<file path="config.mk">
export PLATFORM = asap7
export DESIGN_NAME = decoder_nto2n_seq
export DESIGN_NICKNAME = d
export VERILOG_FILES = /design/src/rtl/decoder_nto2n_seq.sv
export SDC_FILE = /design/constraint.sdc
export NUM_CORES = 1
export LEC_CHECK = 0
export ABC_AREA = 0
export BUFFER_PORTS_ARGS = -buffer_cell BUFx2_ASAP7_75t_R
export CORE_MARGIN = 1
export CORE_UTILIZATION = 50
export CORNER = BC
export DETAILED_ROUTE_END_ITERATION = 12
export MAX_ROUTING_LAYER = M5
export PLACE_DENSITY = 0.86
export SKIP_LAST_GASP = 1
export SLEW_MARGIN = 20
export SYNTH_ARGS = -nofsm -noshare
export SYNTH_HDL_FRONTEND = slang
export SYNTH_SLANG_ARGS = --single-unit
export TNS_END_PERCENT = 20
</file>
<file path="constraint.sdc">
# times in ps, capacitances in fF
create_clock -name clk -period 240 [get_ports clk]
set_input_delay 0 -clock clk [delete_from_list [all_inputs] [get_ports clk]]
set_output_delay 0 -clock clk [all_outputs]
set_load 1 [all_outputs]
</file>
<file path="src/rtl/decoder_nto2n_seq.sv">
// Registered N-to-2^N one-hot decoder with direct,
// scan-up, scan-down and hold modes plus wrap pulse.
module decoder_nto2n_seq #(
  parameter int N       = 3,
  parameter int OUT_W   = 2**N,
  parameter int DWELL_W = 8
) (
  input  logic               clk,
  input  logic               rst_n,
  input  logic               en,
  input  logic [1:0]         mode,
  input  logic [N-1:0]       in,
  input  logic               in_valid,
  output logic               in_ready,
  input  logic [DWELL_W-1:0] dwell,
  output logic [OUT_W-1:0]   d,
  output logic               d_valid,
  output logic [N-1:0]       idx,
  output logic               wrap
);

  typedef enum logic [1:0] {
    M_DIRECT = 2'b00,
    M_UP     = 2'b01,
    M_DOWN   = 2'b10,
    M_HOLD   = 2'b11
  } mode_e;

  localparam logic [OUT_W-1:0] ONE = OUT_W'(1);
  localparam logic [N-1:0]     TOP = '1;
  localparam logic [N-1:0]     BOT = '0;

  mode_e               cur;
  mode_e               prev_mode;
  logic                prev_en;
  logic [DWELL_W-1:0]  cnt;
  logic [DWELL_W-1:0]  cnt_n;
  logic [N-1:0]        idx_n;
  logic                dv_n;
  logic                wrap_n;
  logic                chg;
  logic                step;
  logic [OUT_W-1:0]    d_n;

  assign cur      = mode_e'(mode);
  assign in_ready = en & (cur == M_DIRECT);
  assign chg      = (cur != prev_mode) | (en & ~prev_en);
  assign step     = (cnt >= dwell);

  // next-state: index, valid, dwell counter and wrap pulse
  always_comb begin
    idx_n  = idx;
    dv_n   = d_valid;
    cnt_n  = cnt;
    wrap_n = 1'b0;
    if (!en) begin
      dv_n  = 1'b0;
      cnt_n = '0;
    end else begin
      unique case (cur)
        M_DIRECT: begin
          if (chg) cnt_n = '0;
          if (in_valid && in_ready) begin
            idx_n = in;
            dv_n  = 1'b1;
          end
        end
        M_UP: begin
          dv_n = 1'b1;
          if (chg) begin
            cnt_n = '0;
          end else if (step) begin
            cnt_n  = '0;
            idx_n  = idx + 1'b1;
            wrap_n = (idx == TOP);
          end else begin
            cnt_n = cnt + 1'b1;
          end
        end
        M_DOWN: begin
          dv_n = 1'b1;
          if (chg) begin
            cnt_n = '0;
          end else if (step) begin
            cnt_n  = '0;
            idx_n  = idx - 1'b1;
            wrap_n = (idx == BOT);
          end else begin
            cnt_n = cnt + 1'b1;
          end
        end
        M_HOLD: begin
          if (chg) cnt_n = '0;
        end
        default: ;
      endcase
    end
    d_n = dv_n ? (ONE << idx_n) : '0;
  end

  // state registers with synchronous active-low reset
  always_ff @(posedge clk) begin
    if (!rst_n) begin
      d         <= '0;
      d_valid   <= 1'b0;
      idx       <= '0;
      wrap      <= 1'b0;
      cnt       <= '0;
      prev_mode <= M_DIRECT;
      prev_en   <= 1'b0;
    end else begin
      d         <= d_n;
      d_valid   <= dv_n;
      idx       <= idx_n;
      wrap      <= wrap_n;
      cnt       <= cnt_n;
      prev_mode <= cur;
      prev_en   <= en;
    end
  end

endmodule

</file>
After elaboration in Yosys (flattened, before gate mapping)
Index checks and enable logic that the tools add are counted.
{"block": "totals", "ram_bits": 0, "romBits": 0, "out_inout_bits": 14, "mem_count": 0, "in_bits": 17, "latch_bits": 0, "word_cells": 48, "reg_bits": 24}
{"block": "classes", "eq_ne": 6, "n_div": 0, "n_reduce_logical": 7, "bitwise_logic": 4, "magnitude_cmp": 1, "n_shift": 1, "n_addsub": 3, "n_mux": 19, "multipliers": 0}
{"op": "two-way mux 8 bit", "count": 3}
{"op": "two-way mux 3 bit", "count": 6}
{"op": "one-hot mux 8 bit (2 select lines)", "count": 1}
{"op": "one-hot mux 3 bit (3 select lines)", "count": 1}
{"op": "adder 8 x 1 -> 8 bit (second input constant)", "count": 1}
{"op": "greater-or-equal comparator 8 bit", "count": 1}
{"op": "left shift 1 x 3 -> 8 bit (first input constant)", "count": 1}
{"op": "two-way mux 1 bit", "count": 6}
{"op": "equality test 2 bit (second input constant)", "count": 2}
{"op": "one-hot mux 1 bit (2 select lines)", "count": 2}
{"op": "AND reduction 2 bit", "count": 2}
{"op": "OR reduction 2 bit", "count": 2}
{"op": "adder 3 x 1 -> 3 bit (second input constant)", "count": 1}
{"op": "equality test 3 bit (second input constant)", "count": 1}
{"op": "zero test 3 bit", "count": 1}
{"op": "subtractor 3 x 1 -> 3 bit (second input constant)", "count": 1}
{"op": "bitwise AND 1 bit", "count": 2}
{"op": "equality test 2 x 1 -> 1 bit (second input constant)", "count": 1}
{"op": "zero test 2 bit", "count": 1}
{"op": "!= test 2 x 1 -> 1 bit (second input constant)", "count": 1}
{"op": "!= test 2 bit", "count": 1}
{"op": "logical AND 1 bit", "count": 1}
{"op": "inverter 1 bit", "count": 1}
{"op": "bitwise OR 1 bit", "count": 1}

Longest topological paths before layout
Gate-level depths: netlist (run 1).
{"block": "logic_depth", "ltp_word": 7, "depth_mapped": 9, "mapped_depth_nobuf": 7}

Worst setup path before layout (run 1)
No wires, ideal clock.
{"block": "synth_path", "kind": "flip-flop to flip-flop", "start": "register cnt[0]", "end": "register d[0]", "stages_incl_launch_ff": 8, "arrival_ps": 210.0, "setup_slack_ps": 14.6, "setup_ps": 15.4, "n_path_buf": 0, "period_less_slack_ps": 225.4, "t_required_ps": 224.6, "cell_sequence": "DFFHQNx1 > OA211x2 > OA22x2 > MAJx2 > OA22x2 > OR3x1 > AOI221x1 > AND4x2"}
{"block": "synth_between", "elab_chain_cells": 6, "word_cells_on_any_way": 8, "classes_between": "order compare: 1; shift: 1; mux: 6"}
{"element": "from (decl)", "line_no": "36", "text": "logic [DWELL_W-1:0] cnt;"}
{"element": "from (signal assigned)", "line_no": "116", "text": "cnt <= cnt_n;"}
{"element": "greater-or-equal comparator 8 bit (*)", "line_no": "48", "text": "assign step = (cnt >= dwell);"}
{"element": "two-way mux 3 bit (on tied branches)", "line_no": "84, 72"}
{"element": "two-way mux 3 bit (on tied branches)", "line_no": "82, 70"}
{"element": "one-hot mux 3 bit (3 select lines) (*)", "line_no": "60", "text": "unique case (cur)"}
{"element": "two-way mux 3 bit (*)", "line_no": "56", "text": "if (!en) begin"}
{"element": "left shift 1 x 3 -> 8 bit (*)", "line_no": "98", "text": "d_n = dv_n ? (ONE << idx_n) : '0;"}
{"element": "to (signal assigned)", "line_no": "112", "text": "d <= d_n;"}
{"element": "to (decl)", "line_no": "16", "text": "output logic [OUT_W-1:0] d,"}
Every way passes the cells marked *; elsewhere a longest branch is shown, timed or not.
A chain may end at the register's enable or synchronous reset.

Final worst setup path (run 1)
{"block": "layout_path", "start": "register cnt[1]", "end": "register d[1]"}
Same word-level chain as after synthesis.

==> results of run 1 <==
## final cells by class
class	count	area share (%)
Timing Repair Buffer	43	12.4
Tap cell	46	5.22
Clock buffer	3	0.852
Sequential cell	24	27.3
Clock inverter	1	0.284
Multi-Input combinational cell	116	49.7
Inverter	25	4.32
## cells in the final DEF, fill, tap and decap left out, types with 2 or more instances in the layout
| cell | count |
|---|---|
| OAI21x1 | 6 |
| DFFHQNx1 | 24 |
| BUFx3 | 3 |
| OA22x2 | 2 |
| AND4x1 | 3 |
| AO221x1 | 3 |
| OA211x2 | 3 |
| OA21x2 | 5 |
| NAND2x1 | 4 |
| OR3x1 | 9 |
| XNOR2x1 | 2 |
| AO21x1 | 10 |
| AOI211x1 | 2 |
| BUFx2 | 43 |
| AND2x2 | 14 |
| MAJx2 | 3 |
| XOR2x2 | 6 |
| AND4x2 | 4 |
| NOR2x1 | 7 |
| XNOR2x2 | 2 |
| AO22x1 | 2 |
| AOI221x1 | 2 |
| OR2x2 | 6 |
| AO32x1 | 2 |
| INVx1 | 24 |
| AND3x1 | 14 |
| NOR3x1 | 2 |
## flip-flops by register name (all words and copies together) (netlist names)
register   count
cnt            8
d              8
d_valid        1
idx            3
prev_en        1
prev_mode      2
wrap           1
## per-layer routing
metal	vias up	GRT usage (%)	wire, um
M1	667	-	-
M2	813	14.0	142
M3	75	12.0	158
M4	18	2.19	34
M5	0	2.23	16
M6	0	-	0
M7	-	-	0
## power breakdown
group          internal, mW  switching [mW]  total (mW)
logic                0.0299          0.0302      0.0602
registers             0.154         0.00257       0.157
clock network        0.0196          0.0483      0.0679
## cell families (layout without fill, tap and decap cells)
family	after synthesis	in the layout	synth area share (%)
and+or+nand+nor	63	63	27.1
AOI/OAI and AO/OA	40	40	22.9
buffers and inverters	31	72	7.89
DFF	24	24	32.6
xor gates and xnor gates	10	10	7.61
adders and majority gates	3	3	1.84
## worst paths after layout
path                       startpoint             endpoint  depth (start not counted)
setup / recovery  cnt[1]$_SDFFE_PN0P_      d[1]$_SDFF_PP0_                          7
hold / removal                     en  cnt[7]$_SDFFE_PN0P_                          4
setup reg to reg  cnt[1]$_SDFFE_PN0P_      d[1]$_SDFF_PP0_                          7
hold reg to reg   cnt[3]$_SDFFE_PN0P_  cnt[3]$_SDFFE_PN0P_                          2
## tightest hold or removal path: cells and delay by family
| kind | cells | cell delay, ps |
|---|---|---|
| buffers and inverters | 3 | 40 |
| AOI/OAI and AO/OA | 1 | 10 |
## cells in the mapped netlist (3+ instances only)
cell and count:
DFFHQNx1 24, INVx1 24, AND2x2 14, AND3x1 14
AO21x1 10, OR3x1 9, NOR2x1 7, OAI21x1 6
OR2x2 6, XOR2x2 6, OA21x2 5, AND4x2 4
BUFx2 4, NAND2x1 4, AND4x1 3, AO221x1 3
MAJx2 3, OA211x2 3
## repair_timing
item,4_1_cts,5_1_grt
hold buffers,10,0
hold endpoints to repair,17,0
resized for setup,0,0
==> results.txt, run 1 <==
Core area: 40.2 um2
Clk sinks: 24
Mapped Cells: 171
Post-Place Setup Slack: 16.0 ps
Pleak: 16.5 nW
Final setup margin: 14.4 ps
Avg Inst Size Synth: 0.125 um2
Top delay family on crit path: compound AO/OA/AOI/OAI gates
Layout cell share with drive strength beyond 1: 44.8%
Mapped Nets: 188
Die H: 8.55 um
DRC Markers: 0
Filler cells: 208
PwrDens: 11100 nW/um2
Number of global-route vias before repair: 1482
Worst-path clk slew: 31 ps
Final setup TNS: 0 ps
Final std cells w/o fill: 258
CP max FO: 5
Area of the multi-input gates: 12.8 um2
Nets: 230
Final worst-path cycle share: 94.0%
Vias per cell: 6.10
HPWL Detailed: 282 um
Synth async-reset ratio: 0%
Grt total ovfl: 0
CTS buffer count: 3
Final instance area: 25.7 um2
Synth warnings: 1
CTS tree: done
Most frequently used flop master after synthesis: DFFHQNx1
GR Util All Layers: 8.14%
Crit-path cells: OA211x2 -> OA22x2 -> MAJx2 -> OA22x2 -> OR3x1 -> AOI221x1 -> AND4x2
Worst skew pair latency: 36 ps
Top area cells in the synthesized netlist: DFFHQNx1, AND2x2, AND3x1
H-tree depth: 1
Normalized max-slew margin: 86.7%
Final-report max-slew violation count: 0
Routed Antenna Nets: 0
Die area: 73.1 um2
Antenna cells: 0
Initial Util: 53.3%
Post-Syn Area: 21.4 um2
Worst-margin pin slew: 42.7 ps
Largest net degree at the start of global routing: 15
Final WL: 351 um
Clock Skews: 2.73 ps
Crit-path slowest cell: DFFHQNx1
Synthesized flop and latch total: 24
Hold Vio Cnt, Final: 0
Power Total: 0.285 mW
Synth cell types: 31
Final setup viols: 0
Peak Freq: 4430 MHz
RSZ-0062 raised after global routing: no
Die width: 8.55 um
TritonRoute pass-1 iters: 2
Placement Rows: 23
Crit path arrival time: 254 ps
WL per Instance: 1.36 um
Clock buffer depth: 2
Most common cell on crit path: OA22x2
Routability congestion estimate: 0.533
Worst Hold Class: in -> reg
Critical path startpoint category: register
Register area: 7.00 um2
Root buf cell: BUFx2
Crit-path max cell delay: 49 ps
Layout area overhead: 19.7%
IO Port Bufs: 30
FF-to-FF setup slack: 14 ps
Post-CTS Setup Inserts: 0
Placed Area: 24.7 um2
Run status: completed
First-pass GRT wire length: 581 um
IO Count: 31
Crit path time final: 226 ps
Crit path required time: 269 ps
Post-Route Utilization: 63.8%
Placed insts: 244
Drt initial violations: 60
Via count: 1573
Crit end category: register
Max rail drop VDD: 0.00417 V
Register area share after synthesis: 32.6%
Cell taking the most area after synthesis: DFFHQNx1
Hold WS: 0.670 ps
Area share of the leading cell type in the synthesized netlist: 32.6%
Number of max-cap violations: 0
Setup CP Type: reg -> reg
Worst path buffer plus inverter count: 0
Power figures use the tool's default switching activity.
==> run 2, diff against run 1 <==
--- a/config.mk
+++ b/config.mk
@@ -7,6 +7,7 @@
 export LEC_CHECK = 0
 export ABC_AREA = 0
 export BUFFER_PORTS_ARGS = -buffer_cell BUFx2_ASAP7_75t_R
+export CORE_ASPECT_RATIO = 1.25
 export CORE_MARGIN = 1
 export CORE_UTILIZATION = 50
 export CORNER = BC
==> run 2 against run 1 <==
Compared with the run above:
- clock skew is 1.1 ps higher
- largest power group unchanged
- first-iteration DRC count stayed put
- sequential power about the same
- global-route usage up 0.43 points
- critical path type unchanged
- power increased by 0.21%
- sequential share of layout area shrank 0.26 points
- cell count grew 2.7%
- sequential cell count unchanged
- register-to-register slack about the same
==> results.txt, run 2 (synthesis gave the netlist of run 1 again) <==
CP max FO: 5 (unchanged)
Initial Util: 52.9% (-0.42 points)
Worst-margin pin slew: 46.5 ps (+3.82 ps)
Pleak: 16.5 nW (+0.26%)
Filler cells: 219 (+5.3%)
Vias per cell: 5.93 (-2.8%)
Antenna cells: 0 (unchanged)
Hold Path Depth: 3 (-1)
Crit path time final: 226 ps (+0.0526 ps)
Setup CP Type: reg -> reg
Max rail drop VDD: 0.00607 V (+46%)
Placed Area: 24.8 um2 (+0.71%)
Crit end category: register
DRC Markers: 0 (unchanged)
Die H: 9.32 um (+9.0%)
Peak Freq: 4430 MHz (about the same)
Nets: 231 (+0.43%)
CP startpoint: cnt[1]$_SDFFE_PN0P_
H-tree depth: 1 (unchanged)
Drt initial violations: 60 (unchanged)
Core area: 40.6 um2 (+0.80%)
Root buf cell: BUFx2
IO Count: 31 (unchanged)
Normalized max-slew margin: 85.5% (-1.2 points)
Placement Rows: 26 (+13%)
R2R Path Start: cnt[1]$_SDFFE_PN0P_
Post-Route Utilization: 63.9% (+0.11 points)
CTS buffer count: 3 (unchanged)
Biggest regs: cnt (8), d (8), idx (3)
Post-Place Setup Slack: 16.4 ps (+0.372 ps)
Final worst-path cycle share: 94.0% (about the same)
Final WL: 357 um (+1.7%)
Commonest non-fill, non-tap cell in the layout: BUFx2
Placed insts: 250 (+2.5%)
First-pass GRT wire length: 640 um (+10%)
CTS tree: done
TritonRoute pass-1 iters: 4 (+2)
Hold Vio Cnt, Final: 0 (unchanged)
Crit path arrival time: 254 ps (about the same)
Die width: 7.86 um (-8.1%)
Worst Hold Class: in -> reg
Most frequent cells in the layout: BUFx2, INVx1, DFFHQNx1, AND2x2, AND3x1
Crit path required time: 269 ps (about the same)
Run status: completed
IO Port Bufs: 30 (unchanged)
Critical path startpoint category: register
Clock buffer depth: 2 (unchanged)
HPWL Detailed: 287 um (+1.7%)
GR Util All Layers: 8.56% (+0.43 points)
HP Start: en
Clock Skews: 3.84 ps (+1.11 ps)
Routed Antenna Nets: 0 (unchanged)
Layout area overhead: 20.9%
Routability congestion estimate: 0.531 (-0.54%)
Die area: 73.2 um2 (+0.20%)
Worst skew pair latency: 37 ps (about the same)
Final setup viols: 0 (unchanged)
Worst-path clk slew: 32 ps (about the same)
Clk sinks: 24 (unchanged)
WL per Instance: 1.35 um (-0.98%)
Final std cells w/o fill: 265 (+2.7%)
RSZ-0062 raised after global routing: no
Largest net degree at the start of global routing: 15 (unchanged)
Number of max-cap violations: 0 (unchanged)
Via count: 1571 (-0.13%)
R2R depth: 7 (unchanged)
Final instance area: 25.9 um2 (+0.97%)
Final setup margin: 14.4 ps (-0.0526 ps)
PwrDens: 11000 nW/um2 (-0.75%)
Number of global-route vias before repair: 1561 (+5.3%)
Grt total ovfl: 0 (unchanged)
Hold WS: 4.87 ps (+4.20 ps)
Power Total: 0.285 mW (+0.21%)
Final setup TNS: 0 ps (unchanged)
Final-report max-slew violation count: 0 (unchanged)
Layout cell share with drive strength beyond 1: 45.1% (+0.26 points)
-- run 2: cell count changes in the layout (fill, tap and decap cells not counted), sizes merged --
cell / previous run / this run
BUF: 46 / 47
-- run 2: repair_timing --
action / in CTS / in global routing
endpoints found under the hold margin: 17 / 0
setup buffers: 0 / 0
resized for setup: 0 / 0
hold buffers: 11 / 0
-- run 2: area by class of cell --
class | count | area, um2 | share of cell area [%]
multi-input combinational | 116 | 12.8 | 49.2
tap | 52 | 1.52 | 5.85
clock inverter | 1 | 0.0729 | 0.281
timing repair buffer | 44 | 3.25 | 12.5
clock buffer | 3 | 0.219 | 0.844
inverter | 25 | 1.11 | 4.27
sequential | 24 | 7.00 | 27.0
-- run 2: report_power, final --
group	total (mW)	internal, mW	switching, mW	leakage [nW]
Sequential	0.157	0.154	0.00251	3.94
Combinational	0.0611	0.0302	0.0308	12.4
Clock	0.0677	0.0196	0.0481	0.179
Total	0.285	0.204	0.0814	16.5
-- run 2: final timing paths --
| path | endpoint | slack [ps] |
|---|---|---|
| worst max-delay path | d[1]$_SDFF_PP0_ | 14 |
| worst min-delay path | prev_en$_SDFF_PN0_ | 5 |
| worst max register to register | d[1]$_SDFF_PP0_ | 14 |
| worst min register to register | cnt[3]$_SDFFE_PN0P_ | 56 |
-- run 2: per-layer routing --
metal	part of all wire [%]	wire length [um]	vias to the layer above	track usage, %
M3	51	181	81	13.8
M1	-	-	670	-
M2	37	131	801	13.7
M7	0	0	-	-
M5	3.9	14	0	2.19
M6	0	0	0	-
M4	8.1	29	19	2.11
-- run 2: critical path, cell delays in order (launching register included) --
cell	delay, ps
DFFHQNx1	49
OA211x2	25
OA22x2	19
MAJx2	23
OA22x2	27
OR3x1	25
AOI221x1	20
AND4x2	28
==> run 3, diff against run 2 <==
--- a/config.mk
+++ b/config.mk
@@ -5,7 +5,7 @@
 export SDC_FILE = /design/constraint.sdc
 export NUM_CORES = 1
 export LEC_CHECK = 0
-export ABC_AREA = 0
+export ABC_AREA = 1
 export BUFFER_PORTS_ARGS = -buffer_cell BUFx2_ASAP7_75t_R
 export CORE_ASPECT_RATIO = 1.25
 export CORE_MARGIN = 1
@@ -13,7 +13,7 @@
 export CORNER = BC
 export DETAILED_ROUTE_END_ITERATION = 12
 export MAX_ROUTING_LAYER = M5
-export PLACE_DENSITY = 0.86
+export PLACE_DENSITY = 0.85
 export SKIP_LAST_GASP = 1
 export SLEW_MARGIN = 20
 export SYNTH_ARGS = -nofsm -noshare
==> run 3 against run 2 <==
Compared with the run above:
- sequential share of layout area fell by 3.0 points
- die area rose by 12%
- worst hold slack got worse by 0.33 ps
- sequential cell count did not move
- final area rose by 12%
- global-route usage fell by 0.47 points
- largest cell class unchanged
- largest power group unchanged
- highest routed layer unchanged
==> results.txt, run 3 <==
Hold WS: 4.54 ps (-0.330 ps)
CP startpoint: cnt[7]$_SDFFE_PN0P_
Die area: 82.1 um2 (+12%)
IO Count: 31 (unchanged)
Largest net degree at the start of global routing: 13 (-2)
First-pass GRT wire length: 670 um (+4.7%)
Setup CP Type: reg -> reg
Crit path required time: 268 ps (about the same)
Post-Syn Area: 24.9 um2 (+16%)
RSZ-0062 raised after global routing: no
Routed Antenna Nets: 0 (unchanged)
Core area: 47.4 um2 (+17%)
Antenna cells: 0 (unchanged)
Crit path time final: 229 ps (+3.82 ps)
CTS buffer count: 3 (unchanged)
Clock Skews: 3.57 ps (-0.269 ps)
Nets: 272 (+18%)
Final WL: 385 um (+7.8%)
Clk sinks: 24 (unchanged)
Normalized max-slew margin: 80.8% (-4.6 points)
GR Util All Layers: 8.10% (-0.47 points)
Final-report max-slew violation count: 0 (unchanged)
CP max FO: 7 (+2)
WL M2: 138 um (+5.3%)
Hold Vio Cnt, Final: 0 (unchanged)
TritonRoute pass-1 iters: 2 (-2)
Die H: 9.88 um (+6.0%)
Final setup viols: 0 (unchanged)
Number of max-cap violations: 0 (unchanged)
Synth cell types: 27 (-13%)
Commonest non-fill, non-tap cell in the layout: BUFx2
Pleak: 17.9 nW (+8.1%)
Worst skew pair latency: 36 ps (about the same)
Most frequent cells in the layout: BUFx2, INVx1, DFFHQNx1, NOR2x1, NAND2x1
M4 WL: 30 um (+3.4%)
Reg-to-reg endpoint: d[6]$_SDFF_PN0_
R2R depth: 9 (+2)
Routability congestion estimate: 0.597 (+12%)
Post-Place Setup Slack: 8.69 ps (-7.67 ps)
Top cells by instance count after synthesis: INVx1, DFFHQNx1, NOR2x1
Crit path arrival time: 258 ps (+3 ps)
Most common cell in the netlist: INVx1
Root buf cell: BUFx2
PwrDens: 9860 nW/um2 (-10%)
Vias per cell: 5.54 (-6.5%)
Final setup margin: 10.6 ps (-3.82 ps)
Synth async-reset ratio: 0% (unchanged)
H-tree depth: 1 (unchanged)
Peak Freq: 4360 MHz (-1.7%)
Grt total ovfl: 0 (unchanged)
Initial Util: 52.5% (-0.38 points)
Area share of the leading cell type in the synthesized netlist: 28.2% (-4.5 points)
Post-Route Utilization: 61.5% (-2.4 points)
Mapped Nets: 230 (+22%)
Critical path endpoint: d[6]$_SDFF_PN0_
Final worst-path cycle share: 95.6% (+1.6 points)
Number of global-route vias before repair: 1731 (+11%)
Worst-path clk slew: 29 ps (-2 ps)
Worst-margin pin slew: 61.4 ps (+14.9 ps)
Worst Hold Class: in -> reg
Via count: 1713 (+9.0%)
Synthesized flop and latch total: 24 (unchanged)
Drt initial violations: 14 (-77%)
Most frequently used flop master after synthesis: DFFHQNx1
Placement Rows: 28 (+7.7%)
Critical path startpoint category: register
Biggest regs: cnt (8), d (8), idx (3)
Die width: 8.31 um (+5.7%)
Crit end category: register
DRC Markers: 0 (unchanged)
Mapped Cells: 213 (+25%)
Final setup TNS: 0 ps (unchanged)
Max rail drop VDD: 0.00246 V (-59%)
Layout area overhead: 17.2%
CTS tree: done
M3 wire len: 207 um (+14%)
Cell taking the most area after synthesis: DFFHQNx1
Layout cell share with drive strength beyond 1: 34.0% (-11 points)
Top area cells in the synthesized netlist: DFFHQNx1, NOR2x1, INVx1
R2R Path Start: cnt[7]$_SDFFE_PN0P_
FF-to-FF setup slack: 11 ps (-4 ps)
HPWL Detailed: 320 um (+12%)
Register area share after synthesis: 28.2% (-4.5 points)
Synth warnings: 1 (unchanged)
WL per Instance: 1.25 um (-7.5%)
Run status: completed
IO Port Bufs: 30 (unchanged)
Clock buffer depth: 2 (unchanged)
Avg Inst Size Synth: 0.117 um2 (-6.9%)
[run 3: changes by cell type after synthesis, sizes merged, moves of 5 or more]
cell	change
AND3	-8
AND4	-6
AOI21	+11
INV	+20
NAND2	+14
NAND3	+5
NOR2	+19
OAI21	+9
OR2	-6
OR3	-9
[run 3: how the worst min path moves through the flow]
stage                                         end  startpoint  slack, ps  depth (start not counted)
after floorplan                 idx[2]$_SDFF_PN0_       rst_n        0.2                          1
after global placement          idx[2]$_SDFF_PN0_       rst_n         19                          2
after detailed placement        idx[2]$_SDFF_PN0_       rst_n         19                          2
after CTS                 prev_mode[0]$_SDFF_PN0_     mode[0]          4                          4
after global routing      prev_mode[0]$_SDFF_PN0_     mode[0]          4                          4
final                     prev_mode[0]$_SDFF_PN0_     mode[0]          5                          4
[run 3: kinds of logic (layout without fill, tap and decap cells)]
group | after synthesis | count (layout) | share of synthesized area [%]
flops | 24 | 24 | 28.2
compound gates | 54 | 54 | 25.5
simple gates | 72 | 72 | 27.9
buf+inv | 52 | 92 | 11.3
xor+xnor | 11 | 11 | 7.21
[run 3: worst max-delay path, cell delays in order, from the launching register on]
cell	delay, ps
DFFHQNx1	61
XNOR2x1	26
NOR2x2	13
NAND2x1	14
OAI21x1	22
NAND3x1	17
AOI21x1	11
OAI21x1	29
NAND3x1	17
NOR2x1	10
[run 3: stage by stage]
step                      area [um2]  power, mW  cells
final                           29.1      0.288    309
after global routing            29.1      0.296    309
after CTS                       29.1      0.289    309
after detailed placement        28.1      0.229    295
after global placement          28.1      0.228    295
after floorplan                 24.9      0.214    213
[run 3: power by group]
group	internal (mW)	switching (mW)	leakage, nW
clock	0.0172	0.0440	0.130
sequential	0.153	0.00282	3.93
combinational	0.0316	0.0386	13.8
[run 3: timing repair]
item | in CTS | in global routing
setup buffers | 0 | 0
resized for setup | 0 | 0
endpoints found under the hold margin | 11 | 0
hold buffers | 11 | 0
[run 3: final cells by class]
class | instances | area [um2]
fill | 261 | 18.2
multi-input combinational | 137 | 15.0
inverter | 45 | 2.00
timing repair buffer | 44 | 3.25
clock buffer | 3 | 0.219
tap | 56 | 1.63
sequential | 24 | 7.00
[run 3: metal layers]
layer / vias up / global-route usage, % / share of wire (%)
M4: 16 / 1.74 / 7.8
M3: 69 / 14.7 / 54
M6: 0 / - / 0
M2: 875 / 11.7 / 36
M5: 0 / 1.61 / 2.1
M7: - / - / 0
M1: 753 / - / -
